The PDK used here is ASAP7 with modified .lib files: the timing, capacitance and power values were changed, while the .lef, .gds and wire RC files are unchanged. All results below are for the modified .lib, and differ from what the original PDK gives.

**config.mk**
```make
export PLATFORM = asap7
export DESIGN_NAME = muldiv_ctrl_flat
export DESIGN_NICKNAME = d
export VERILOG_FILES = /design/src/rtl/muldiv_ctrl_pkg.sv /design/src/rtl/muldiv_ctrl_if.sv /design/src/rtl/muldiv_ctrl_div_iter.sv /design/src/rtl/muldiv_ctrl.sv /design/src/flat_wrapper.sv
export SDC_FILE = /design/constraint.sdc
export NUM_CORES = 2
export LEC_CHECK = 0
export BUFFER_PORTS_ARGS = -buffer_cell BUFx2_ASAP7_75t_R
export CORE_ASPECT_RATIO = 0.8
export CORE_MARGIN = 1
export CORE_UTILIZATION = 30
export CORNER = TC
export DETAILED_ROUTE_END_ITERATION = 8
export SLEW_MARGIN = 10
export SYNTH_ARGS = -nofsm -noshare
export SYNTH_HDL_FRONTEND = slang
export SYNTH_SLANG_ARGS = --single-unit
export TC_NLDM_LIB_FILES = /design/modified/asap7sc7p5t_AO_RVT_TT_nldm_211120.lib /design/modified/asap7sc7p5t_INVBUF_RVT_TT_nldm_220122.lib /design/modified/asap7sc7p5t_OA_RVT_TT_nldm_211120.lib /design/modified/asap7sc7p5t_SIMPLE_RVT_TT_nldm_211120.lib /design/modified/asap7sc7p5t_SEQ_RVT_TT_nldm_220123.lib
```
**constraint.sdc**
```tcl
# times in ps, capacitances in fF
create_clock -name clk -period 1435 [get_ports clk]
set_input_delay 215.25 -clock clk [delete_from_list [all_inputs] [get_ports clk]]
set_output_delay 215.25 -clock clk [all_outputs]
set_load 0.5 [all_outputs]
```
**src/rtl/muldiv_ctrl_pkg.sv**
```systemverilog
// Shared types for the multiply/divide sequencer: operation codes, FSM states
// and small decode helpers used by the top, the divider and the bus interface.
package muldiv_ctrl_pkg;

   typedef enum logic [1:0] {
      MD_OP_MULT  = 2'd0,
      MD_OP_MULTU = 2'd1,
      MD_OP_DIV   = 2'd2,
      MD_OP_DIVU  = 2'd3
   } md_op_e;

   typedef enum logic [2:0] {
      ST_IDLE    = 3'd0,
      ST_MUL     = 3'd1,
      ST_DIV_RUN = 3'd2,
      ST_DIV_FIX = 3'd3,
      ST_DONE    = 3'd4
   } md_state_e;

   function automatic logic op_is_div(input md_op_e op);
      return op[1];
   endfunction

   function automatic logic op_is_signed(input md_op_e op);
      return (op == MD_OP_MULT) || (op == MD_OP_DIV);
   endfunction

endpackage

```
**src/rtl/muldiv_ctrl_if.sv**
```systemverilog
// Pipeline-facing bus of the multiply/divide unit: op issue, flush, MTHI/MTLO
// writes and the HI/LO/busy/done results.
interface muldiv_ctrl_if #(parameter int WIDTH = 32);
   import muldiv_ctrl_pkg::*;

   logic             start;
   md_op_e           op;
   logic [WIDTH-1:0] a;
   logic [WIDTH-1:0] b;
   logic             flush;
   logic             hi_we;
   logic             lo_we;
   logic [WIDTH-1:0] wdata;
   logic             busy;
   logic             done;
   logic [WIDTH-1:0] hi;
   logic [WIDTH-1:0] lo;

   modport master (
      output start, op, a, b, flush, hi_we, lo_we, wdata,
      input  busy, done, hi, lo
   );

   modport slave (
      input  start, op, a, b, flush, hi_we, lo_we, wdata,
      output busy, done, hi, lo
   );

endinterface

```
**src/rtl/muldiv_ctrl_div_iter.sv**
```systemverilog
// Unsigned radix-2 restoring divider datapath: one quotient bit per step.
// Sequencing and sign correction belong to the controller.
module muldiv_ctrl_div_iter #(
   parameter int WIDTH = 32
) (
   input  logic             clk,
   input  logic             rst,
   input  logic             load,
   input  logic             step,
   input  logic [WIDTH-1:0] dividend,
   input  logic [WIDTH-1:0] divisor,
   output logic [WIDTH-1:0] quo,
   output logic [WIDTH-1:0] rem,
   output logic             last
);

   logic [WIDTH-1:0] dvs_q;
   logic [WIDTH-1:0] cnt_q;
   logic [WIDTH+1:0] trial;

   // Trial subtraction of the divisor from the shifted partial remainder;
   // the top bit is the borrow that decides whether to restore.
   assign trial = {1'b0, rem, quo[WIDTH-1]} - {2'b00, dvs_q};
   assign last  = (cnt_q == WIDTH'(1));

   always_ff @(posedge clk or posedge rst) begin
      if (rst) begin
         rem   <= '0;
         quo   <= '0;
         dvs_q <= '0;
         cnt_q <= '0;
      end else if (load) begin
         rem   <= '0;
         quo   <= dividend;
         dvs_q <= divisor;
         cnt_q <= WIDTH'(WIDTH);
      end else if (step && (cnt_q != '0)) begin
         if (!trial[WIDTH+1]) begin
            rem <= trial[WIDTH-1:0];
         end else begin
            rem <= {rem[WIDTH-2:0], quo[WIDTH-1]};
         end
         quo   <= {quo[WIDTH-2:0], ~trial[WIDTH+1]};
         cnt_q <= cnt_q - WIDTH'(1);
      end
   end

endmodule

```
**src/rtl/muldiv_ctrl.sv**
```systemverilog
// Multi-cycle MULT/MULTU/DIV/DIVU sequencer owning HI/LO. Results and the done
// pulse land on the edge that ends the DONE state.
module muldiv_ctrl
   import muldiv_ctrl_pkg::*;
#(
   parameter int WIDTH      = 32,
   parameter int MUL_STAGES = 2
) (
   input  logic          clk,
   input  logic          rst,
   muldiv_ctrl_if.slave  md
);

   localparam int MCW      = $clog2(MUL_STAGES + 1);
   localparam int MUL_WAIT = (MUL_STAGES > 1) ? MUL_STAGES - 2 : 0;

   md_state_e          state, state_nx;
   logic               busy_w, accept, div_load, div_last, b_zero;
   logic               a_neg, b_neg, sgn;
   logic [WIDTH-1:0]   a_mag, b_mag, quo, rem;
   logic [2*WIDTH-1:0] a_ext, b_ext, prod;
   logic [2*WIDTH-1:0] mul_pipe [MUL_STAGES];
   logic [MCW-1:0]     mul_cnt;
   logic               is_mul, neg_q, neg_r, done_q;
   logic [WIDTH-1:0]   div_hi, div_lo, hi_q, lo_q;

   assign busy_w   = (state == ST_MUL) || (state == ST_DIV_RUN) || (state == ST_DIV_FIX);
   assign accept   = md.start && !busy_w && !md.flush;
   assign b_zero   = (md.b == '0);
   assign div_load = accept && op_is_div(md.op) && !b_zero;

   assign sgn   = op_is_signed(md.op);
   assign a_neg = sgn && md.a[WIDTH-1];
   assign b_neg = sgn && md.b[WIDTH-1];
   assign a_mag = a_neg ? (~md.a) + WIDTH'(1) : md.a;
   assign b_mag = b_neg ? (~md.b) + WIDTH'(1) : md.b;

   // Sign-extending to 2*WIDTH lets one unsigned multiply serve both MULT and MULTU.
   assign a_ext = {{WIDTH{a_neg}}, md.a};
   assign b_ext = {{WIDTH{b_neg}}, md.b};
   assign prod  = a_ext * b_ext;

   assign md.busy = busy_w;
   assign md.done = done_q;
   assign md.hi   = hi_q;
   assign md.lo   = lo_q;

   muldiv_ctrl_div_iter #(.WIDTH(WIDTH)) u_div (
      .clk      (clk),
      .rst      (rst),
      .load     (div_load),
      .step     (state == ST_DIV_RUN),
      .dividend (a_mag),
      .divisor  (b_mag),
      .quo      (quo),
      .rem      (rem),
      .last     (div_last)
   );

   always_ff @(posedge clk or posedge rst) begin
      if (rst) begin
         state <= ST_IDLE;
      end else begin
         state <= state_nx;
      end
   end

   always_comb begin
      state_nx = state;
      unique case (state)
         ST_IDLE, ST_DONE: begin
            state_nx = ST_IDLE;
            if (accept) begin
               if (!op_is_div(md.op)) begin
                  state_nx = (MUL_STAGES == 1) ? ST_DONE : ST_MUL;
               end else if (b_zero) begin
                  state_nx = ST_DONE;
               end else begin
                  state_nx = ST_DIV_RUN;
               end
            end
         end
         ST_MUL:     if (mul_cnt == '0) state_nx = ST_DONE;
         ST_DIV_RUN: if (div_last)      state_nx = ST_DIV_FIX;
         ST_DIV_FIX: state_nx = ST_DONE;
         default:    state_nx = ST_IDLE;
      endcase
      if (md.flush) state_nx = ST_IDLE;
   end

   // The product is captured straight from the operands at accept and then
   // ripples down the pipe; the stage count fixes the multiply latency.
   always_ff @(posedge clk or posedge rst) begin
      if (rst) begin
         for (int i = 0; i < MUL_STAGES; i++) mul_pipe[i] <= '0;
      end else begin
         if (accept && !op_is_div(md.op)) mul_pipe[0] <= prod;
         for (int i = 1; i < MUL_STAGES; i++) mul_pipe[i] <= mul_pipe[i-1];
      end
   end

   always_ff @(posedge clk or posedge rst) begin
      if (rst) begin
         done_q  <= 1'b0;
         is_mul  <= 1'b0;
         neg_q   <= 1'b0;
         neg_r   <= 1'b0;
         mul_cnt <= '0;
         div_hi  <= '0;
         div_lo  <= '0;
      end else begin
         done_q <= (state == ST_DONE);
         if (accept) begin
            is_mul  <= !op_is_div(md.op);
            neg_q   <= a_neg ^ b_neg;
            neg_r   <= a_neg;
            mul_cnt <= MCW'(MUL_WAIT);
            if (op_is_div(md.op) && b_zero) begin
               div_lo <= '1;
               div_hi <= md.a;
            end
         end else if ((state == ST_MUL) && (mul_cnt != '0)) begin
            mul_cnt <= mul_cnt - MCW'(1);
         end
         // Quotient takes the xor of the operand signs, remainder the dividend's.
         if (state == ST_DIV_FIX) begin
            div_lo <= neg_q ? (~quo) + WIDTH'(1) : quo;
            div_hi <= neg_r ? (~rem) + WIDTH'(1) : rem;
         end
      end
   end

   // Op results take priority over MTHI/MTLO, which are dropped while busy.
   always_ff @(posedge clk or posedge rst) begin
      if (rst) begin
         hi_q <= '0;
         lo_q <= '0;
      end else if (state == ST_DONE) begin
         if (is_mul) begin
            {hi_q, lo_q} <= mul_pipe[MUL_STAGES-1];
         end else begin
            hi_q <= div_hi;
            lo_q <= div_lo;
         end
      end else if (!busy_w) begin
         if (md.hi_we) hi_q <= md.wdata;
         if (md.lo_we) lo_q <= md.wdata;
      end
   end

endmodule

```
**src/flat_wrapper.sv**
```systemverilog
// flat-port wrapper written by rule: the top's interface ports become plain ports
module muldiv_ctrl_flat import muldiv_ctrl_pkg::*;
#(
   parameter int WIDTH      = 32,
   parameter int MUL_STAGES = 2
)
  (clk, rst, md_start, md_op, md_a, md_b, md_flush, md_hi_we, md_lo_we, md_wdata, md_busy, md_done, md_hi, md_lo);
  muldiv_ctrl_if #(.WIDTH(WIDTH)) md_i ();
  input  logic clk;
  input  logic rst;
  input wire logic [$bits(md_i.start)-1:0] md_start;
  input wire logic [$bits(md_i.op)-1:0] md_op;
  input wire logic [$bits(md_i.a)-1:0] md_a;
  input wire logic [$bits(md_i.b)-1:0] md_b;
  input wire logic [$bits(md_i.flush)-1:0] md_flush;
  input wire logic [$bits(md_i.hi_we)-1:0] md_hi_we;
  input wire logic [$bits(md_i.lo_we)-1:0] md_lo_we;
  input wire logic [$bits(md_i.wdata)-1:0] md_wdata;
  output wire logic [$bits(md_i.busy)-1:0] md_busy;
  output wire logic [$bits(md_i.done)-1:0] md_done;
  output wire logic [$bits(md_i.hi)-1:0] md_hi;
  output wire logic [$bits(md_i.lo)-1:0] md_lo;
  assign md_i.start = md_start;
  assign md_i.op = md_op;
  assign md_i.a = md_a;
  assign md_i.b = md_b;
  assign md_i.flush = md_flush;
  assign md_i.hi_we = md_hi_we;
  assign md_i.lo_we = md_lo_we;
  assign md_i.wdata = md_wdata;
  assign md_busy = md_i.busy;
  assign md_done = md_i.done;
  assign md_hi = md_i.hi;
  assign md_lo = md_i.lo;
  muldiv_ctrl #(.WIDTH(WIDTH), .MUL_STAGES(MUL_STAGES)) u_core (.clk(clk), .rst(rst), .md(md_i));
endmodule
```
**asap7_excerpts/config.mk**
```make
# Some lines of asap7/config.mk
# The design's config.mk overrides what is set with ?=.
export DONT_USE_CELLS          = *x1p*_ASAP7* *xp*_ASAP7*
export DONT_USE_CELLS          += SDF* ICG*
export MIN_ROUTING_LAYER       ?= M2
export MIN_CLK_ROUTING_LAYER   ?= M4
export MAX_ROUTING_LAYER       ?= M7
```
**asap7_excerpts/tech.lef**
```lef
# Some lines of asap7/lef/asap7_tech_1x_201209.lef
LAYER M2
  TYPE ROUTING ;
  DIRECTION HORIZONTAL ;
  WIDTH 0.018 ;
  PITCH 0.045 0.036 ;
END M2
LAYER M3
  TYPE ROUTING ;
  DIRECTION VERTICAL ;
  PITCH 0.036 ;
  WIDTH 0.018 ;
END M3
LAYER M4
  TYPE ROUTING ;
  DIRECTION HORIZONTAL ;
  PITCH 0.048 ;
  WIDTH 0.024 ;
END M4
LAYER M5
  TYPE ROUTING ;
  DIRECTION VERTICAL ;
  PITCH 0.048 ;
  WIDTH 0.024 ;
END M5
LAYER M6
  TYPE ROUTING ;
  DIRECTION HORIZONTAL ;
  PITCH 0.064 ;
  WIDTH 0.032 ;
END M6
LAYER M7
  TYPE ROUTING ;
  DIRECTION VERTICAL ;
  PITCH 0.064 ;
  WIDTH 0.032 ;
  TYPE ROUTING ;
  DIRECTION VERTICAL ;
END M7
# Some lines of asap7/lef/asap7sc7p5t_28_R_1x_220121a.lef
SITE asap7sc7p5t
  CLASS CORE ;
  SIZE 0.054 BY 0.270 ;
END asap7sc7p5t
```
**asap7_excerpts/setRC.tcl**
```tcl
# Some lines of asap7/setRC.tcl
# kohm/um and fF/um, for estimates until the routed wires are extracted.
set_layer_rc -layer M2 -resistance 4.62311E-02 -capacitance 1.84542E-01
set_layer_rc -layer M3 -resistance 3.63251E-02 -capacitance 1.53955E-01
set_layer_rc -layer M4 -resistance 2.03083E-02 -capacitance 1.89434E-01
set_layer_rc -layer M5 -resistance 1.93005E-02 -capacitance 1.71593E-01
set_layer_rc -layer M6 -resistance 1.18619E-02 -capacitance 1.76146E-01
set_layer_rc -layer M7 -resistance 1.25311E-02 -capacitance 1.47030E-01
set_wire_rc -signal -resistance 3.23151E-02 -capacitance 1.73323E-01
set_wire_rc -clock -resistance 5.13971E-02 -capacitance 1.44549E-01
```
**asap7_excerpts/modified/cells.lib**
```liberty
/* modified .lib (not the original values) */
/* Excerpt of the modified library that the flow read. Cells: for some kinds of gate, the type with
   the most instances after synthesis. Some cells of the worst setup path after layout are included.
   Delay tables are given for some arcs of that path, cut to the rows and columns near its slews and
   loads. Where several tables fit an arc's edges, the slowest sets its delay; tables that set no
   delay on this path are left out. The other tables are samples, cut to their first index points.
   All files have the units and conditions of the first. Everything else is left out. */
/* /design/modified/asap7sc7p5t_AO_RVT_TT_nldm_211120.lib (modified) */
library (asap7sc7p5t_AO_RVT_TT_nldm_211120) {
  delay_model : table_lookup;
  capacitive_load_unit (1,ff);
  leakage_power_unit : "1pW";
  time_unit : "1ps";
  voltage_unit : "1V";
  nom_voltage : 0.7;
  lu_table_template (delay_template_7x7_x1) {
    variable_1 : input_net_transition;
    variable_2 : total_output_net_capacitance;
  }
  cell (AO21x1_ASAP7_75t_R) {
    area : 0.08748;
    leakage_power () {
      value : 66.7332;
    }
    pin (Y) {
      direction : output;
      function : "(A1 * A2) + (B)";
      max_capacitance : 46.08;
    }
    pin (A1) {
      direction : input;
      capacitance : 0.633868;
      rise_capacitance : 0.633868;
      fall_capacitance : 0.624126;
    }
    pin (A2) {
      direction : input;
      capacitance : 0.649823;
      rise_capacitance : 0.649823;
      fall_capacitance : 0.649355;
    }
    pin (B) {
      direction : input;
      capacitance : 0.65064;
      rise_capacitance : 0.643541;
      fall_capacitance : 0.65064;
    }
  }
  cell (AOI21x1_ASAP7_75t_R) {
    area : 0.11664;
    pin (Y) {
      direction : output;
      function : "(!A1 * !B) + (!A2 * !B)";
      max_capacitance : 23.04;
      timing () {
        related_pin : "A2";
        timing_sense : negative_unate;
        timing_type : combinational;
        cell_rise (delay_template_7x7_x1) {
          index_1 ("20, 40, 80");
          index_2 ("0.72, 1.44");
          values ( \
            "12.7047, 15.4527", \
            "15.9088, 19.2205", \
            "20.45, 24.5847" \
          );
        }
      }
    }
    pin (A1) {
      direction : input;
      capacitance : 1.26827;
      rise_capacitance : 1.25267;
      fall_capacitance : 1.26827;
    }
    pin (A2) {
      direction : input;
      capacitance : 1.09815;
      rise_capacitance : 1.09815;
      fall_capacitance : 1.09721;
    }
    pin (B) {
      direction : input;
      capacitance : 1.29318;
      rise_capacitance : 1.29318;
      fall_capacitance : 1.29094;
    }
  }
}
/* /design/modified/asap7sc7p5t_INVBUF_RVT_TT_nldm_220122.lib (modified) */
library (asap7sc7p5t_INVBUF_RVT_TT_nldm_211120) {
  lu_table_template (delay_template_7x7_x1) {
    variable_1 : input_net_transition;
    variable_2 : total_output_net_capacitance;
  }
  cell (BUFx2_ASAP7_75t_R) {
    area : 0.0729;
    leakage_power () {
      value : 98.2267;
    }
    pin (Y) {
      direction : output;
      function : "A";
      max_capacitance : 92.16;
    }
    pin (A) {
      direction : input;
      capacitance : 0.454137;
      rise_capacitance : 0.454137;
      fall_capacitance : 0.454095;
    }
  }
  cell (BUFx3_ASAP7_75t_R) {
    area : 0.08748;
    pin (Y) {
      direction : output;
      function : "A";
      max_capacitance : 92.16;
      timing () {
        related_pin : "A";
        timing_sense : positive_unate;
        timing_type : combinational;
        cell_rise (delay_template_7x7_x1) {
          index_1 ("80, 160, 320");
          index_2 ("1.44, 2.88, 5.76, 11.52");
          values ( \
            "23.8588, 25.7384, 28.8774, 34.6478", \
            "30.6198, 32.7207, 36.0359, 41.8193", \
            "39.1914, 41.6027, 45.3173, 51.2779" \
          );
        }
      }
    }
    pin (A) {
      direction : input;
      capacitance : 0.535152;
      rise_capacitance : 0.535152;
      fall_capacitance : 0.535131;
    }
  }
  cell (INVx1_ASAP7_75t_R) {
    area : 0.04374;
    leakage_power () {
      value : 34.788;
    }
    pin (Y) {
      direction : output;
      function : "!A";
      max_capacitance : 46.08;
      timing () {
        related_pin : "A";
        timing_sense : negative_unate;
        timing_type : combinational;
        cell_fall (delay_template_7x7_x1) {
          index_1 ("10, 20, 40");
          index_2 ("0.72, 1.44, 2.88");
          values ( \
            "5.47624, 7.21332, 10.5341", \
            "7.17533, 9.49575, 13.0652", \
            "9.42099, 12.654, 17.4541" \
          );
        }
      }
    }
    pin (A) {
      direction : input;
      capacitance : 0.750113;
      rise_capacitance : 0.750113;
      fall_capacitance : 0.749773;
    }
  }
}
/* /design/modified/asap7sc7p5t_OA_RVT_TT_nldm_211120.lib (modified) */
library (asap7sc7p5t_OA_RVT_TT_nldm_211120) {
  lu_table_template (delay_template_7x7_x1) {
    variable_1 : input_net_transition;
    variable_2 : total_output_net_capacitance;
  }
  cell (OA211x2_ASAP7_75t_R) {
    area : 0.11664;
    pin (Y) {
      direction : output;
      function : "(A1 * B * C) + (A2 * B * C)";
      max_capacitance : 92.16;
      timing () {
        related_pin : "C";
        timing_sense : positive_unate;
        timing_type : combinational;
        when : "(A1 * A2 * B)";
        cell_fall (delay_template_7x7_x1) {
          index_1 ("5, 10");
          index_2 ("1.44, 2.88");
          values ( \
            "37.7459, 41.8819", \
            "39.4209, 43.5809" \
          );
        }
      }
    }
    pin (A1) {
      direction : input;
      capacitance : 0.571068;
      rise_capacitance : 0.565254;
      fall_capacitance : 0.571068;
    }
    pin (A2) {
      direction : input;
      capacitance : 0.604782;
      rise_capacitance : 0.604482;
      fall_capacitance : 0.604782;
    }
    pin (B) {
      direction : input;
      capacitance : 0.46076;
      rise_capacitance : 0.46076;
      fall_capacitance : 0.453432;
    }
    pin (C) {
      direction : input;
      capacitance : 0.473211;
      rise_capacitance : 0.473211;
      fall_capacitance : 0.463152;
    }
  }
  cell (OA21x2_ASAP7_75t_R) {
    area : 0.10206;
    leakage_power () {
      value : 112.028;
    }
    pin (Y) {
      direction : output;
      function : "(A1 * B) + (A2 * B)";
      max_capacitance : 92.16;
    }
    pin (A1) {
      direction : input;
      capacitance : 0.64898;
      rise_capacitance : 0.64016;
      fall_capacitance : 0.64898;
    }
    pin (A2) {
      direction : input;
      capacitance : 0.684322;
      rise_capacitance : 0.683191;
      fall_capacitance : 0.684322;
    }
    pin (B) {
      direction : input;
      capacitance : 0.670005;
      rise_capacitance : 0.670005;
      fall_capacitance : 0.66118;
    }
  }
}
/* /design/modified/asap7sc7p5t_SIMPLE_RVT_TT_nldm_211120.lib (modified) */
library (asap7sc7p5t_SIMPLE_RVT_TT_nldm_211120) {
  lu_table_template (delay_template_7x7_x1) {
    variable_1 : input_net_transition;
    variable_2 : total_output_net_capacitance;
  }
  power_lut_template (power_template_7x7_x1) {
    variable_1 : input_transition_time;
    variable_2 : total_output_net_capacitance;
  }
  cell (AND2x2_ASAP7_75t_R) {
    area : 0.08748;
    leakage_power () {
      value : 98.8588;
    }
    pin (Y) {
      direction : output;
      function : "(A * B)";
      max_capacitance : 92.16;
      internal_power () {
        related_pin : "B";
        rise_power (power_template_7x7_x1) {
          index_1 ("5, 10");
          index_2 ("1.44, 2.88");
          values ( \
            "0.246887, 0.258064", \
            "0.242118, 0.253173" \
          );
        }
      }
    }
    pin (A) {
      direction : input;
      capacitance : 0.439827;
      rise_capacitance : 0.439827;
      fall_capacitance : 0.427794;
    }
    pin (B) {
      direction : input;
      capacitance : 0.478953;
      rise_capacitance : 0.478683;
      fall_capacitance : 0.478953;
    }
  }
  cell (AND3x1_ASAP7_75t_R) {
    area : 0.08748;
    pin (Y) {
      direction : output;
      function : "(A * B * C)";
      max_capacitance : 46.08;
      timing () {
        related_pin : "B";
        timing_sense : positive_unate;
        timing_type : combinational;
        cell_rise (delay_template_7x7_x1) {
          index_1 ("10, 20");
          index_2 ("1.44, 2.88");
          values ( \
            "28.396, 34.9776", \
            "30.6812, 37.2536" \
          );
        }
      }
    }
    pin (A) {
      direction : input;
      capacitance : 0.536677;
      rise_capacitance : 0.536083;
      fall_capacitance : 0.536677;
    }
    pin (B) {
      direction : input;
      capacitance : 0.503244;
      rise_capacitance : 0.503244;
      fall_capacitance : 0.492402;
    }
    pin (C) {
      direction : input;
      capacitance : 0.502584;
      rise_capacitance : 0.502584;
      fall_capacitance : 0.490742;
    }
  }
  cell (FAx1_ASAP7_75t_R) {
    area : 0.20412;
    leakage_power () {
      value : 82.7537;
    }
    pin (CON) {
      direction : output;
      function : "(!A * !B) + (!A * !CI) + (!B * !CI)";
      max_capacitance : 46.08;
      timing () {
        related_pin : "A";
        timing_sense : negative_unate;
        timing_type : combinational;
        when : "(B * !CI)";
        cell_rise (delay_template_7x7_x1) {
          index_1 ("10, 20");
          index_2 ("2.88, 5.76, 11.52");
          values ( \
            "38.1244, 60.7281, 105.803", \
            "41.0582, 63.6835, 108.712" \
          );
        }
      }
      internal_power () {
        related_pin : "CI";
        when : "(!A * B)";
        rise_power (power_template_7x7_x1) {
          index_1 ("5, 10, 20");
          index_2 ("0.72, 1.44");
          values ( \
            "0.322308, 0.32356", \
            "0.320029, 0.32113", \
            "0.313072, 0.316413" \
          );
        }
      }
    }
    pin (SN) {
      direction : output;
      function : "(A * B * !CI) + (A * !B * CI) + (!A * B * CI) + (!A * !B * !CI)";
      max_capacitance : 46.08;
    }
    pin (A) {
      direction : input;
      capacitance : 2.0462;
      rise_capacitance : 2.04208;
      fall_capacitance : 2.0462;
    }
    pin (B) {
      direction : input;
      capacitance : 2.23632;
      rise_capacitance : 2.23536;
      fall_capacitance : 2.23632;
    }
    pin (CI) {
      direction : input;
      capacitance : 1.6738;
      rise_capacitance : 1.67138;
      fall_capacitance : 1.6738;
    }
  }
  cell (NAND2x1_ASAP7_75t_R) {
    area : 0.08748;
    leakage_power () {
      value : 55.6537;
    }
    pin (Y) {
      direction : output;
      function : "(!A) + (!B)";
      max_capacitance : 46.08;
      timing () {
        related_pin : "B";
        timing_sense : negative_unate;
        timing_type : combinational;
        cell_fall (delay_template_7x7_x1) {
          index_1 ("10, 20");
          index_2 ("0.72, 1.44, 2.88");
          values ( \
            "5.29342, 6.67842, 9.36942", \
            "6.64027, 8.52072, 11.5347" \
          );
        }
      }
    }
    pin (A) {
      direction : input;
      capacitance : 0.881263;
      rise_capacitance : 0.881263;
      fall_capacitance : 0.849034;
    }
    pin (B) {
      direction : input;
      capacitance : 0.881395;
      rise_capacitance : 0.88007;
      fall_capacitance : 0.881395;
    }
  }
  cell (NOR2x1_ASAP7_75t_R) {
    area : 0.08748;
    leakage_power () {
      value : 47.5964;
    }
    pin (Y) {
      direction : output;
      function : "(!A * !B)";
      max_capacitance : 46.08;
      timing () {
        related_pin : "A";
        timing_sense : negative_unate;
        timing_type : combinational;
        cell_fall (delay_template_7x7_x1) {
          index_1 ("40, 80, 160");
          index_2 ("1.44, 2.88, 5.76, 11.52");
          values ( \
            "23.0894, 29.4683, 39.6738, 59.62", \
            "30.8789, 39.6883, 53.3747, 74.8521", \
            "41.8409, 53.8276, 72.5616, 100.966" \
          );
        }
      }
    }
    pin (A) {
      direction : input;
      capacitance : 1.07146;
      rise_capacitance : 1.03121;
      fall_capacitance : 1.07146;
    }
    pin (B) {
      direction : input;
      capacitance : 1.08838;
      rise_capacitance : 1.08838;
      fall_capacitance : 1.08574;
    }
  }
  cell (OR2x2_ASAP7_75t_R) {
    area : 0.08748;
    leakage_power () {
      value : 114.141;
    }
    pin (Y) {
      direction : output;
      function : "(A) + (B)";
      max_capacitance : 92.16;
      timing () {
        related_pin : "A";
        timing_sense : positive_unate;
        timing_type : combinational;
        cell_rise (delay_template_7x7_x1) {
          index_1 ("5, 10, 20");
          index_2 ("1.44, 2.88, 5.76");
          values ( \
            "12.7093, 15.0267, 19.1723", \
            "13.9211, 16.2495, 20.397", \
            "16.2342, 18.5325, 22.6783" \
          );
        }
      }
    }
    pin (A) {
      direction : input;
      capacitance : 0.435777;
      rise_capacitance : 0.426094;
      fall_capacitance : 0.435777;
    }
    pin (B) {
      direction : input;
      capacitance : 0.447857;
      rise_capacitance : 0.447857;
      fall_capacitance : 0.446821;
    }
  }
  cell (TIEHIx1_ASAP7_75t_R) {
    area : 0.04374;
    leakage_power () {
      value : 0.429648;
    }
    pin (H) {
      direction : output;
      function : "1";
    }
  }
  cell (XNOR2x2_ASAP7_75t_R) {
    area : 0.16038;
    leakage_power () {
      value : 92.2494;
    }
    pin (Y) {
      direction : output;
      function : "(A * B) + (!A * !B)";
      max_capacitance : 92.16;
      timing () {
        related_pin : "B";
        timing_sense : negative_unate;
        timing_type : combinational;
        when : "!A";
        cell_fall (delay_template_7x7_x1) {
          index_1 ("20, 40");
          index_2 ("2.88, 5.76, 11.52");
          values ( \
            "29.7369, 33.9534, 41.2565", \
            "32.5193, 36.7323, 44.0358" \
          );
        }
      }
    }
    pin (A) {
      direction : input;
      capacitance : 0.84621;
      rise_capacitance : 0.842502;
      fall_capacitance : 0.84621;
    }
    pin (B) {
      direction : input;
      capacitance : 0.818103;
      rise_capacitance : 0.818103;
      fall_capacitance : 0.72712;
    }
  }
}
/* /design/modified/asap7sc7p5t_SEQ_RVT_TT_nldm_220123.lib (modified) */
library (asap7sc7p5t_SEQ_RVT_TT_nldm_220123) {
  lu_table_template (delay_template_7x7) {
    variable_1 : input_net_transition;
    variable_2 : total_output_net_capacitance;
  }
  power_lut_template (passive_power_template_7x1) {
    variable_1 : input_transition_time;
  }
  cell (DFFASRHQNx1_ASAP7_75t_R) {
    area : 0.37908;
    leakage_power () {
      value : 225.073;
    }
    pin (QN) {
      direction : output;
      function : "IQN";
      max_capacitance : 46.08;
      timing () {
        related_pin : "CLK";
        timing_sense : non_unate;
        timing_type : rising_edge;
        cell_rise (delay_template_7x7) {
          index_1 ("5, 10, 20");
          index_2 ("0.72, 1.44");
          values ( \
            "32.823, 36.1425", \
            "33.9268, 37.2452", \
            "36.0743, 39.4037" \
          );
        }
      }
    }
    pin (CLK) {
      direction : input;
      capacitance : 0.467528;
      rise_capacitance : 0.467528;
      fall_capacitance : 0.465707;
      internal_power () {
        when : "(!D * !RESETN * !SETN * !QN)";
        rise_power (passive_power_template_7x1) {
          index_1 ("5, 10");
          values ( \
            "0.440573, 0.435778" \
          );
        }
      }
    }
    pin (D) {
      direction : input;
      capacitance : 0.567296;
      rise_capacitance : 0.567296;
      fall_capacitance : 0.564343;
    }
    pin (RESETN) {
      direction : input;
      capacitance : 0.747188;
      rise_capacitance : 0.747188;
      fall_capacitance : 0.744697;
    }
    pin (SETN) {
      direction : input;
      capacitance : 1.09024;
      rise_capacitance : 1.08801;
      fall_capacitance : 1.09024;
    }
    ff (IQN,IQNN) {
      clear : "!SETN";
      clocked_on : "CLK";
      next_state : "!D";
      preset : "!RESETN";
    }
  }
}
```
Results with the modified .lib:
* Word-level counts from Yosys, hierarchy flattened
Index checks and enable logic that the tools add are counted.
Widths: inputs -> output; s select.
** Word-level totals
- Input bits :: 104
- Bits in latches :: 0
- Bits in read-only memories :: 0
- Register bits :: 393
- Memories kept :: 0
- Word-level logic and storage cells :: 107
- Bits in writable memories :: 0
** Operators by class
- Add/sub/neg operators :: 7
- Reductions and logical operators :: 34
- Magnitude comparators :: 0
- Div/mod/pow operators :: 0
- Eq/ne operators :: 9
- Shifts and indexed selects :: 0
- Multipliers :: 1
- Mux-type cells :: 34
- Bitwise gates (word level) :: 6
** Operator list (count)
- $mux 32 :: 25
- $add 32x1->32 const B :: 4
- $not 32->32 :: 4
- $mul 33x33->64 :: 1
- $sub 33x32->34 :: 1
- $eq 32x1->1 const B :: 1
- $logic_not 32->1 :: 1
- $reduce_bool 32->1 :: 1
- $sub 32x1->32 const B :: 1
- $mux 3 :: 6
- $reduce_bool 2->1 :: 7
- $pmux 3 s4 :: 1
- $logic_and 1x1->1 :: 10
- $reduce_and 2->1 :: 4
- $eq 3x2->1 const B :: 2
- $logic_not 1->1 :: 4
- $logic_not 2->1 :: 2
- $mux 2 :: 2
- $eq 3x1->1 const B :: 1
- $eq 3x3->1 const B :: 1
- $logic_not 3->1 :: 1
- $logic_or 1x1->1 :: 3
- $ne 3x2->1 const B :: 1
- $ne 3x3->1 const B :: 1
- other kinds (6) :: 6

* Logic depth before layout (Yosys ltp)
- Word-level depth :: 9
- Depth in mapped cells :: 35
- Mapped depth without buffers :: 32

* Modules after synthesis
Synthesis repeated with hierarchy kept, for this count alone.
** Unflattened totals
- Cell total of the unflattened synthesis :: 7843
- Area, all modules :: 899.703 sq um
** By module, submodules not included
- muldiv_ctrl :: cells an instance 6879, area an instance 767.316 sq um, sequential area each 100.456 sq um, times used 1
- muldiv_ctrl_div_iter :: cells an instance 964, area an instance 132.386 sq um, sequential area each 48.522 sq um, times used 1

* Least setup slack after synthesis
No wires, ideal clock.
- Path type :: in2reg
- From :: input md_a[31]
- To :: register u_core.mul_pipe[124] (netlist bit)
- Data arrival time :: 1239.0 ps
- Buffers on the path :: 5
- Path slack :: 190.6 ps
- Cell stages on the path :: 33
- Cells stage by stage :: BUFx2 AND2x2 BUFx2 BUFx2 BUFx2 BUFx2 NAND2x1 FAx1 XOR2x2 INVx1 XNOR2x2 INVx1 FAx1 INVx1 FAx1 INVx1 FAx1 INVx1 FAx1 XOR2x2 AND2x2 INVx1 OA21x2 MAJx2 MAJx2 MAJx2 MAJx2 INVx1 AO21x1 NAND2x1 AND3x1 AO21x1 OA211x2
** On the way
- Cells in the longest elaborated chain, start to end :: 2
** RTL lines
- start, declared :: line flat_wrapper.sv:13 : input wire logic [$bits(md_i.a)-1:0] md_a;
- $logic_and 1x1->1 :: line muldiv_ctrl.sv:33 : assign a_neg = sgn && md.a[WIDTH-1];
- $mul 33x33->64 * :: line muldiv_ctrl.sv:41 : assign prod = a_ext * b_ext;
- end, declared :: line muldiv_ctrl.sv:22 : logic [2*WIDTH-1:0] mul_pipe [MUL_STAGES];
Mark *: on every way between the ends. The rest lies on a longest branch, timed or not.
A chain may end at the register's enable or synchronous reset.

* Final worst setup path
- From :: input md_op[0]
- To :: register u_core.mul_pipe[124] (netlist bit)
** On the way
- Cells in the longest elaborated chain, start to end :: 4
- Elaborated cells on any way between the ends :: 6
- Those cells by class :: mul: 1; eq/ne: 1; reduce/logical: 4
** RTL lines
- start, declared :: line flat_wrapper.sv:12 : input wire logic [$bits(md_i.op)-1:0] md_op;
- $eq 2x2->1 or $logic_not 2->1 (tied branches) :: line muldiv_ctrl_pkg.sv:25 : return (op == MD_OP_MULT) || (op == MD_OP_DIV);
- $logic_or 1x1->1 * :: line muldiv_ctrl_pkg.sv:25
- $logic_and 1x1->1, on equally long branches :: line muldiv_ctrl.sv:33, muldiv_ctrl.sv:34
- $mul 33x33->64 * :: line muldiv_ctrl.sv:41
Marks and branches as above.

* Cells and area after synthesis, for the excerpt's cell types
** Instances and area
- INVx1 :: count 2024, area of all instances 88.530 sq um
- AND2x2 :: count 1134, area of all instances 99.202 sq um
- FAx1 :: count 1026, area of all instances 209.427 sq um
- BUFx2 :: count 456, area of all instances 33.242 sq um
- DFFASRHQNx1 :: count 393, area of all instances 148.978 sq um
- XNOR2x2 :: count 389, area of all instances 62.388 sq um
- NAND2x1 :: count 386, area of all instances 33.767 sq um
- AO21x1 :: count 240, area of all instances 20.995 sq um
- OA21x2 :: count 179, area of all instances 18.269 sq um
- NOR2x1 :: count 177, area of all instances 15.484 sq um
- AND3x1 :: count 171, area of all instances 14.959 sq um
- AOI21x1 :: count 163, area of all instances 19.012 sq um
- OA211x2 :: count 122, area of all instances 14.230 sq um
- OR2x2 :: count 79, area of all instances 6.911 sq um
- BUFx3 :: count 9, area of all instances 0.787 sq um
- TIEHIx1 :: count 1, area of all instances 0.044 sq um
- types not in the excerpt (32) :: count 741, area of all instances 100.806 sq um
- total :: count 7690, area of all instances 887.033 sq um

* Worst setup path after layout, arc by arc
Extracted parasitics: loads include the wires, and delays are computed at the effective capacitance, not at the whole load.
** Launch
- Path type :: in2reg
- Input arrival :: 215.2 ps
** Arc by arc
- BUFx2 :: pins A -> Y, transitions fall -> fall, input wire delay 0.1 ps, input transition 0.2 ps, output load 1.95 fF, cell delay 13.0 ps
- INVx1 :: pins A -> Y, transitions fall -> rise, input wire delay 0.1 ps, input transition 8.4 ps, output load 19.46 fF, cell delay 53.4 ps
- BUFx3 :: pins A -> Y, transitions rise -> rise, input wire delay 7.6 ps, input transition 135.1 ps, output load 3.63 fF, cell delay 31.2 ps
- AND3x1 :: pins B -> Y, transitions rise -> rise, input wire delay 0.4 ps, input transition 13.8 ps, output load 2.62 fF, cell delay 34.5 ps
- INVx1 :: pins A -> Y, transitions rise -> fall, input wire delay 0.3 ps, input transition 30.2 ps, output load 2.15 fF, cell delay 13.1 ps
- FAx1 :: pins A -> CON, transitions fall -> rise, input wire delay 0.2 ps, input transition 15.6 ps, output load 6.94 fF, cell delay 71.4 ps
- NOR2x1 :: pins A -> Y, transitions rise -> fall, input wire delay 0.7 ps, input transition 140.4 ps, output load 4.21 fF, cell delay 58.3 ps
- AOI21x1 :: pins A2 -> Y, transitions fall -> rise, input wire delay 0.2 ps, input transition 65.9 ps, output load 1.04 fF, cell delay 20.5 ps
- XNOR2x2 :: pins B -> Y, transitions rise -> fall, input wire delay 0.1 ps, input transition 25.2 ps, output load 3.35 fF, cell delay 30.9 ps
- INVx1 :: pins A -> Y, transitions fall -> rise, input wire delay 0.3 ps, input transition 13.9 ps, output load 20.68 fF, cell delay 61.0 ps
- FAx1 :: pins B -> SN, transitions rise -> fall, input wire delay 1.3 ps, input transition 138.9 ps, output load 0.81 fF, cell delay 71.3 ps
- INVx1 :: pins A -> Y, transitions fall -> rise, input wire delay 0.1 ps, input transition 41.4 ps, output load 2.23 fF, cell delay 17.8 ps
- [... 9 more ...]
- INVx1 :: pins A -> Y, transitions rise -> fall, input wire delay 0.2 ps, input transition 17.4 ps, output load 0.75 fF, cell delay 6.8 ps
- OA21x2 :: pins A2 -> Y, transitions fall -> fall, input wire delay 0.1 ps, input transition 7.0 ps, output load 2.03 fF, cell delay 26.2 ps
- MAJx2 :: pins C -> Y, transitions fall -> fall, input wire delay 0.1 ps, input transition 13.7 ps, output load 1.15 fF, cell delay 29.1 ps
- MAJx2 :: pins C -> Y, transitions fall -> fall, input wire delay 0.1 ps, input transition 14.7 ps, output load 1.27 fF, cell delay 29.6 ps
- MAJx2 :: pins C -> Y, transitions fall -> fall, input wire delay 0.1 ps, input transition 15.2 ps, output load 1.21 fF, cell delay 29.6 ps
- MAJx2 :: pins C -> Y, transitions fall -> fall, input wire delay 0.1 ps, input transition 14.2 ps, output load 1.37 fF, cell delay 29.7 ps
- INVx1 :: pins A -> Y, transitions fall -> rise, input wire delay 0.2 ps, input transition 14.7 ps, output load 1.29 fF, cell delay 9.0 ps
- AO21x1 :: pins B -> Y, transitions rise -> rise, input wire delay 0.1 ps, input transition 11.0 ps, output load 1.46 fF, cell delay 17.1 ps
- NAND2x1 :: pins B -> Y, transitions rise -> fall, input wire delay 0.1 ps, input transition 15.9 ps, output load 0.54 fF, cell delay 5.7 ps
- AND3x1 :: pins C -> Y, transitions fall -> fall, input wire delay 0.0 ps, input transition 6.0 ps, output load 0.80 fF, cell delay 16.2 ps
- AO21x1 :: pins B -> Y, transitions fall -> fall, input wire delay 0.1 ps, input transition 10.1 ps, output load 0.56 fF, cell delay 19.2 ps
- OA211x2 :: pins C -> Y, transitions fall -> fall, input wire delay 0.0 ps, input transition 9.7 ps, output load 0.62 fF, cell delay 37.0 ps
** At the end point
- Data arrival time :: 1291.2 ps
- Data required time :: 1485.2 ps
- Path slack :: 194.1 ps

Results with the modified .lib:
==> impl_metrics.json <==
{
  "run_status": "finished clean",
  "cts_buffer_depth": 3,
  "max_freq_mhz": 806,
  "grt_pass1_wl_mm": 33.7,
  "cts_inserted_buffers": 26,
  "rsz0062_at_grt": "no",
  "cts_root_buf": "BUFx16f",
  "clkSinkCount": 393,
  "timing.rr.end": "u_core.u_div.rem[30]$_DFFE_PP0P_",
  "tns_ps": 0,
  "htree_levels": 1,
  "setup_viol": 0,
  "die-area_sq_mm": 0.00318,
  "wl_mm": 22.1,
  "crit_path_end": "u_core.mul_pipe[124]$_DFFE_PP0P_",
  "dp_hpwl_mm": 17.6,
  "worstSetupStartpointType": "primary input",
  "synthToLayoutAreaGrowth_pct": 3.67,
  "drive_above_1_share": 0.329,
  "post_cts_resized": 0,
  "ioPinCount": 170,
  "dp.cells": 8395,
  "critPathArrivalTime_ps": 1291,
  "final_cell_count_no_fill": 8445,
  "path_class": "in2reg",
  "die_h_um": 50.6,
  "timing.final.hold_violations": 0,
  "place_congestion": 0.600,
  "fin_crit_sh": 0.865,
  "vias_per_cell": 7.30,
  "finalClockSkew_ps": 7.41,
  "postCtsSetupRepairBufs": 0,
  "grt_pass1_vias": 58000,
  "critPathLaunch": "md_op[0]",
  "cp_common_cell": "INVx1",
  "relSlewSlack": 0.157,
  "grt_usage": 0.0834,
  "synthCells": 7690,
  "critPathRequiredTime_ps": 1485,
  "reg2regPathDepth": 16,
  "grt_overflow": 0,
  "slew_violations": 0,
  "route.detailed.drc": 0,
  "synthFlopType": "DFFASRHQNx1",
  "nets": 9016,
  "grt_max_degree": 122,
  "end_kind": "flip-flop",
  "insertion_delay_ps": 59,
  "timing.rr.start": "u_core.u_div.rem[0]$_DFFE_PP0P_",
  "ys_types": 48,
  "ys_ff_latch": 393,
  "ys_warn_count": 1,
  "ys_async_sr_fraction": 1.00,
  "cts_tree": "done",
  "hp-class": "reg2reg",
  "diodes": 0,
  "r2r_setup_slack_ps": 802,
  "portBuffers": 169,
  "vias": 61600,
  "min_period_ps": 1241,
  "synth.avg_cell_area_sq_um": 0.115,
  "post-route-util": 0.313,
  "rows": 179,
  "yosysSeqAreaShare": 0.168,
  "critPathMaxStageDelay_ps": 82,
  "wl_per_cell_um": 2.62,
  "drtIter0Drc": 1527,
  "postRouteAntennaNets": 0,
  "worst_pin_slew_ps": 270,
  "hold_slack_ps": 30.9,
  "cts_hold_buf": 0,
  "clk_pin_slew_worst_paths_ps": 15,
  "fp.dieW_um": 62.8,
  "cap_violations": 0,
  "core_sq_mm": 0.00294,
  "first_pass_iters": 4,
  "start_util": 0.302,
  "syn_area_sq_um": 887,
  "cp_max_fo": 17,
  "cpMaxStageDelayCell": "FAx1"
}
-- cells in the mapped netlist, drive strengths merged (45+ instances only) --
master | instances | share of area
BUF | 469 | 0.039
DFFASRHQN | 393 | 0.17
AOI21 | 163 | 0.021
XOR2 | 201 | 0.036
OAI22 | 45 | 0.0074
INV | 2024 | 0.10
NAND2 | 386 | 0.038
MAJ | 155 | 0.023
OAI21 | 87 | 0.011
NOR2 | 178 | 0.018
FA | 1026 | 0.24
AO21 | 241 | 0.024
OA21 | 179 | 0.021
OA211 | 122 | 0.016
XNOR2 | 390 | 0.071
AND3 | 175 | 0.017
OR3 | 74 | 0.0073
OR2 | 79 | 0.0078
AND2 | 1136 | 0.11
-- metal layers --
layer | global-route usage | wire length (um) | up-vias
M7 | 0 | 0 | -
M6 | 0 | 1 | 2
M5 | 0.00988 | 427 | 10
M4 | 0.0147 | 2410 | 228
M3 | 0.176 | 11200 | 4005
M2 | 0.203 | 8110 | 37000
M1 | - | - | 20300
-- critical path: cells and delay by family --
| kind | cells | cell delay (ps) |
|---|---|---|
| compound gates | 5 | 120 |
| xor+xnor | 2 | 73 |
| fa+ha+maj | 10 | 475 |
| buf+inv | 11 | 252 |
| simple gates | 5 | 142 |
-- layout make-up --
| class | count | area [sq um] |
|---|---|---|
| fill | 13500 | 2020 |
| multi-input combinational | 4803 | 615 |
| sequential | 393 | 149 |
| inverter | 2024 | 88.6 |
| timing repair buffer | 245 | 20.0 |
| tie | 393 | 17.2 |
| tap | 539 | 15.7 |
| clock buffer | 34 | 12.6 |
| clock inverter | 14 | 1.59 |
-- sequential cells by signal, indices dropped and copies added (netlist names) --
signal	count
u_core.mul_pipe	128
u_core.div_hi	32
u_core.div_lo	32
u_core.md.hi	32
u_core.md.lo	32
u_core.u_div.cnt_q	32
u_core.u_div.dvs_q	32
u_core.u_div.quo	32
u_core.u_div.rem	32
u_core.state	3
u_core.mul_cnt	2
u_core.is_mul	1
u_core.md.done	1
u_core.neg_q	1
u_core.neg_r	1
-- layout by cell type (no fill, tap or decap), types with 10 or more instances in the layout --
cell,count
OA21x2,179
AOI21x1,163
OA22x2,20
TIEHIx1,393
BUFx2,169
OR2x2,79
AND4x1,29
BUFx24,24
OAI22x1,45
DFFASRHQNx1,393
AO21x1,238
OAI21x1,87
XOR2x2,201
NAND2x1,386
AND3x1,171
XNOR2x2,389
AND2x2,1134
OR3x1,74
BUFx3,65
MAJx2,155
AO221x1,21
OA211x2,122
FAx1,1026
INVx1,2022
OR4x1,16
AOI22x1,10
AOI221x1,10
NOR2x1,177
-- per-stage QoR --
step / cell area (sq um) / setup WS (ps)
floorplan: 904 / 191
global placement: 905 / 144
detailed placement: 905 / 143
CTS: 919 / 204
global route: 920 / 160
finish: 920 / 194
-- worst min path at each step --
| stage | from | slack, ps | cells after the start | endpoint |
|---|---|---|---|---|
| after floorplan | u_core.mul_pipe[74]$_DFFE_PP0P_ | 31 | 1 | u_core.mul_pipe[10]$_DFF_PP0_ |
| after CTS | u_core.mul_pipe[96]$_DFFE_PP0P_ | 30 | 1 | u_core.mul_pipe[32]$_DFF_PP0_ |
| after detailed placement | u_core.mul_pipe[71]$_DFFE_PP0P_ | 32 | 1 | u_core.mul_pipe[7]$_DFF_PP0_ |
| final | u_core.mul_pipe[72]$_DFFE_PP0P_ | 31 | 1 | u_core.mul_pipe[8]$_DFF_PP0_ |
| after global routing | u_core.mul_pipe[96]$_DFFE_PP0P_ | 28 | 1 | u_core.mul_pipe[32]$_DFF_PP0_ |
| after global placement | u_core.mul_pipe[69]$_DFFE_PP0P_ | 32 | 1 | u_core.mul_pipe[5]$_DFF_PP0_ |
-- kinds of logic after synthesis --
kind of cell    after synthesis  synth area share
buf+inv                    2493             0.139
xor+xnor                    591             0.107
fa+ha+maj                  1181             0.259
compound gates              931             0.117
flops                       393             0.168
simple gates               2100             0.210
other cells                   1         0.0000493
Power is not shown: default switching activity piles up to over one toggle a cycle in this logic, so the estimate is an artifact.
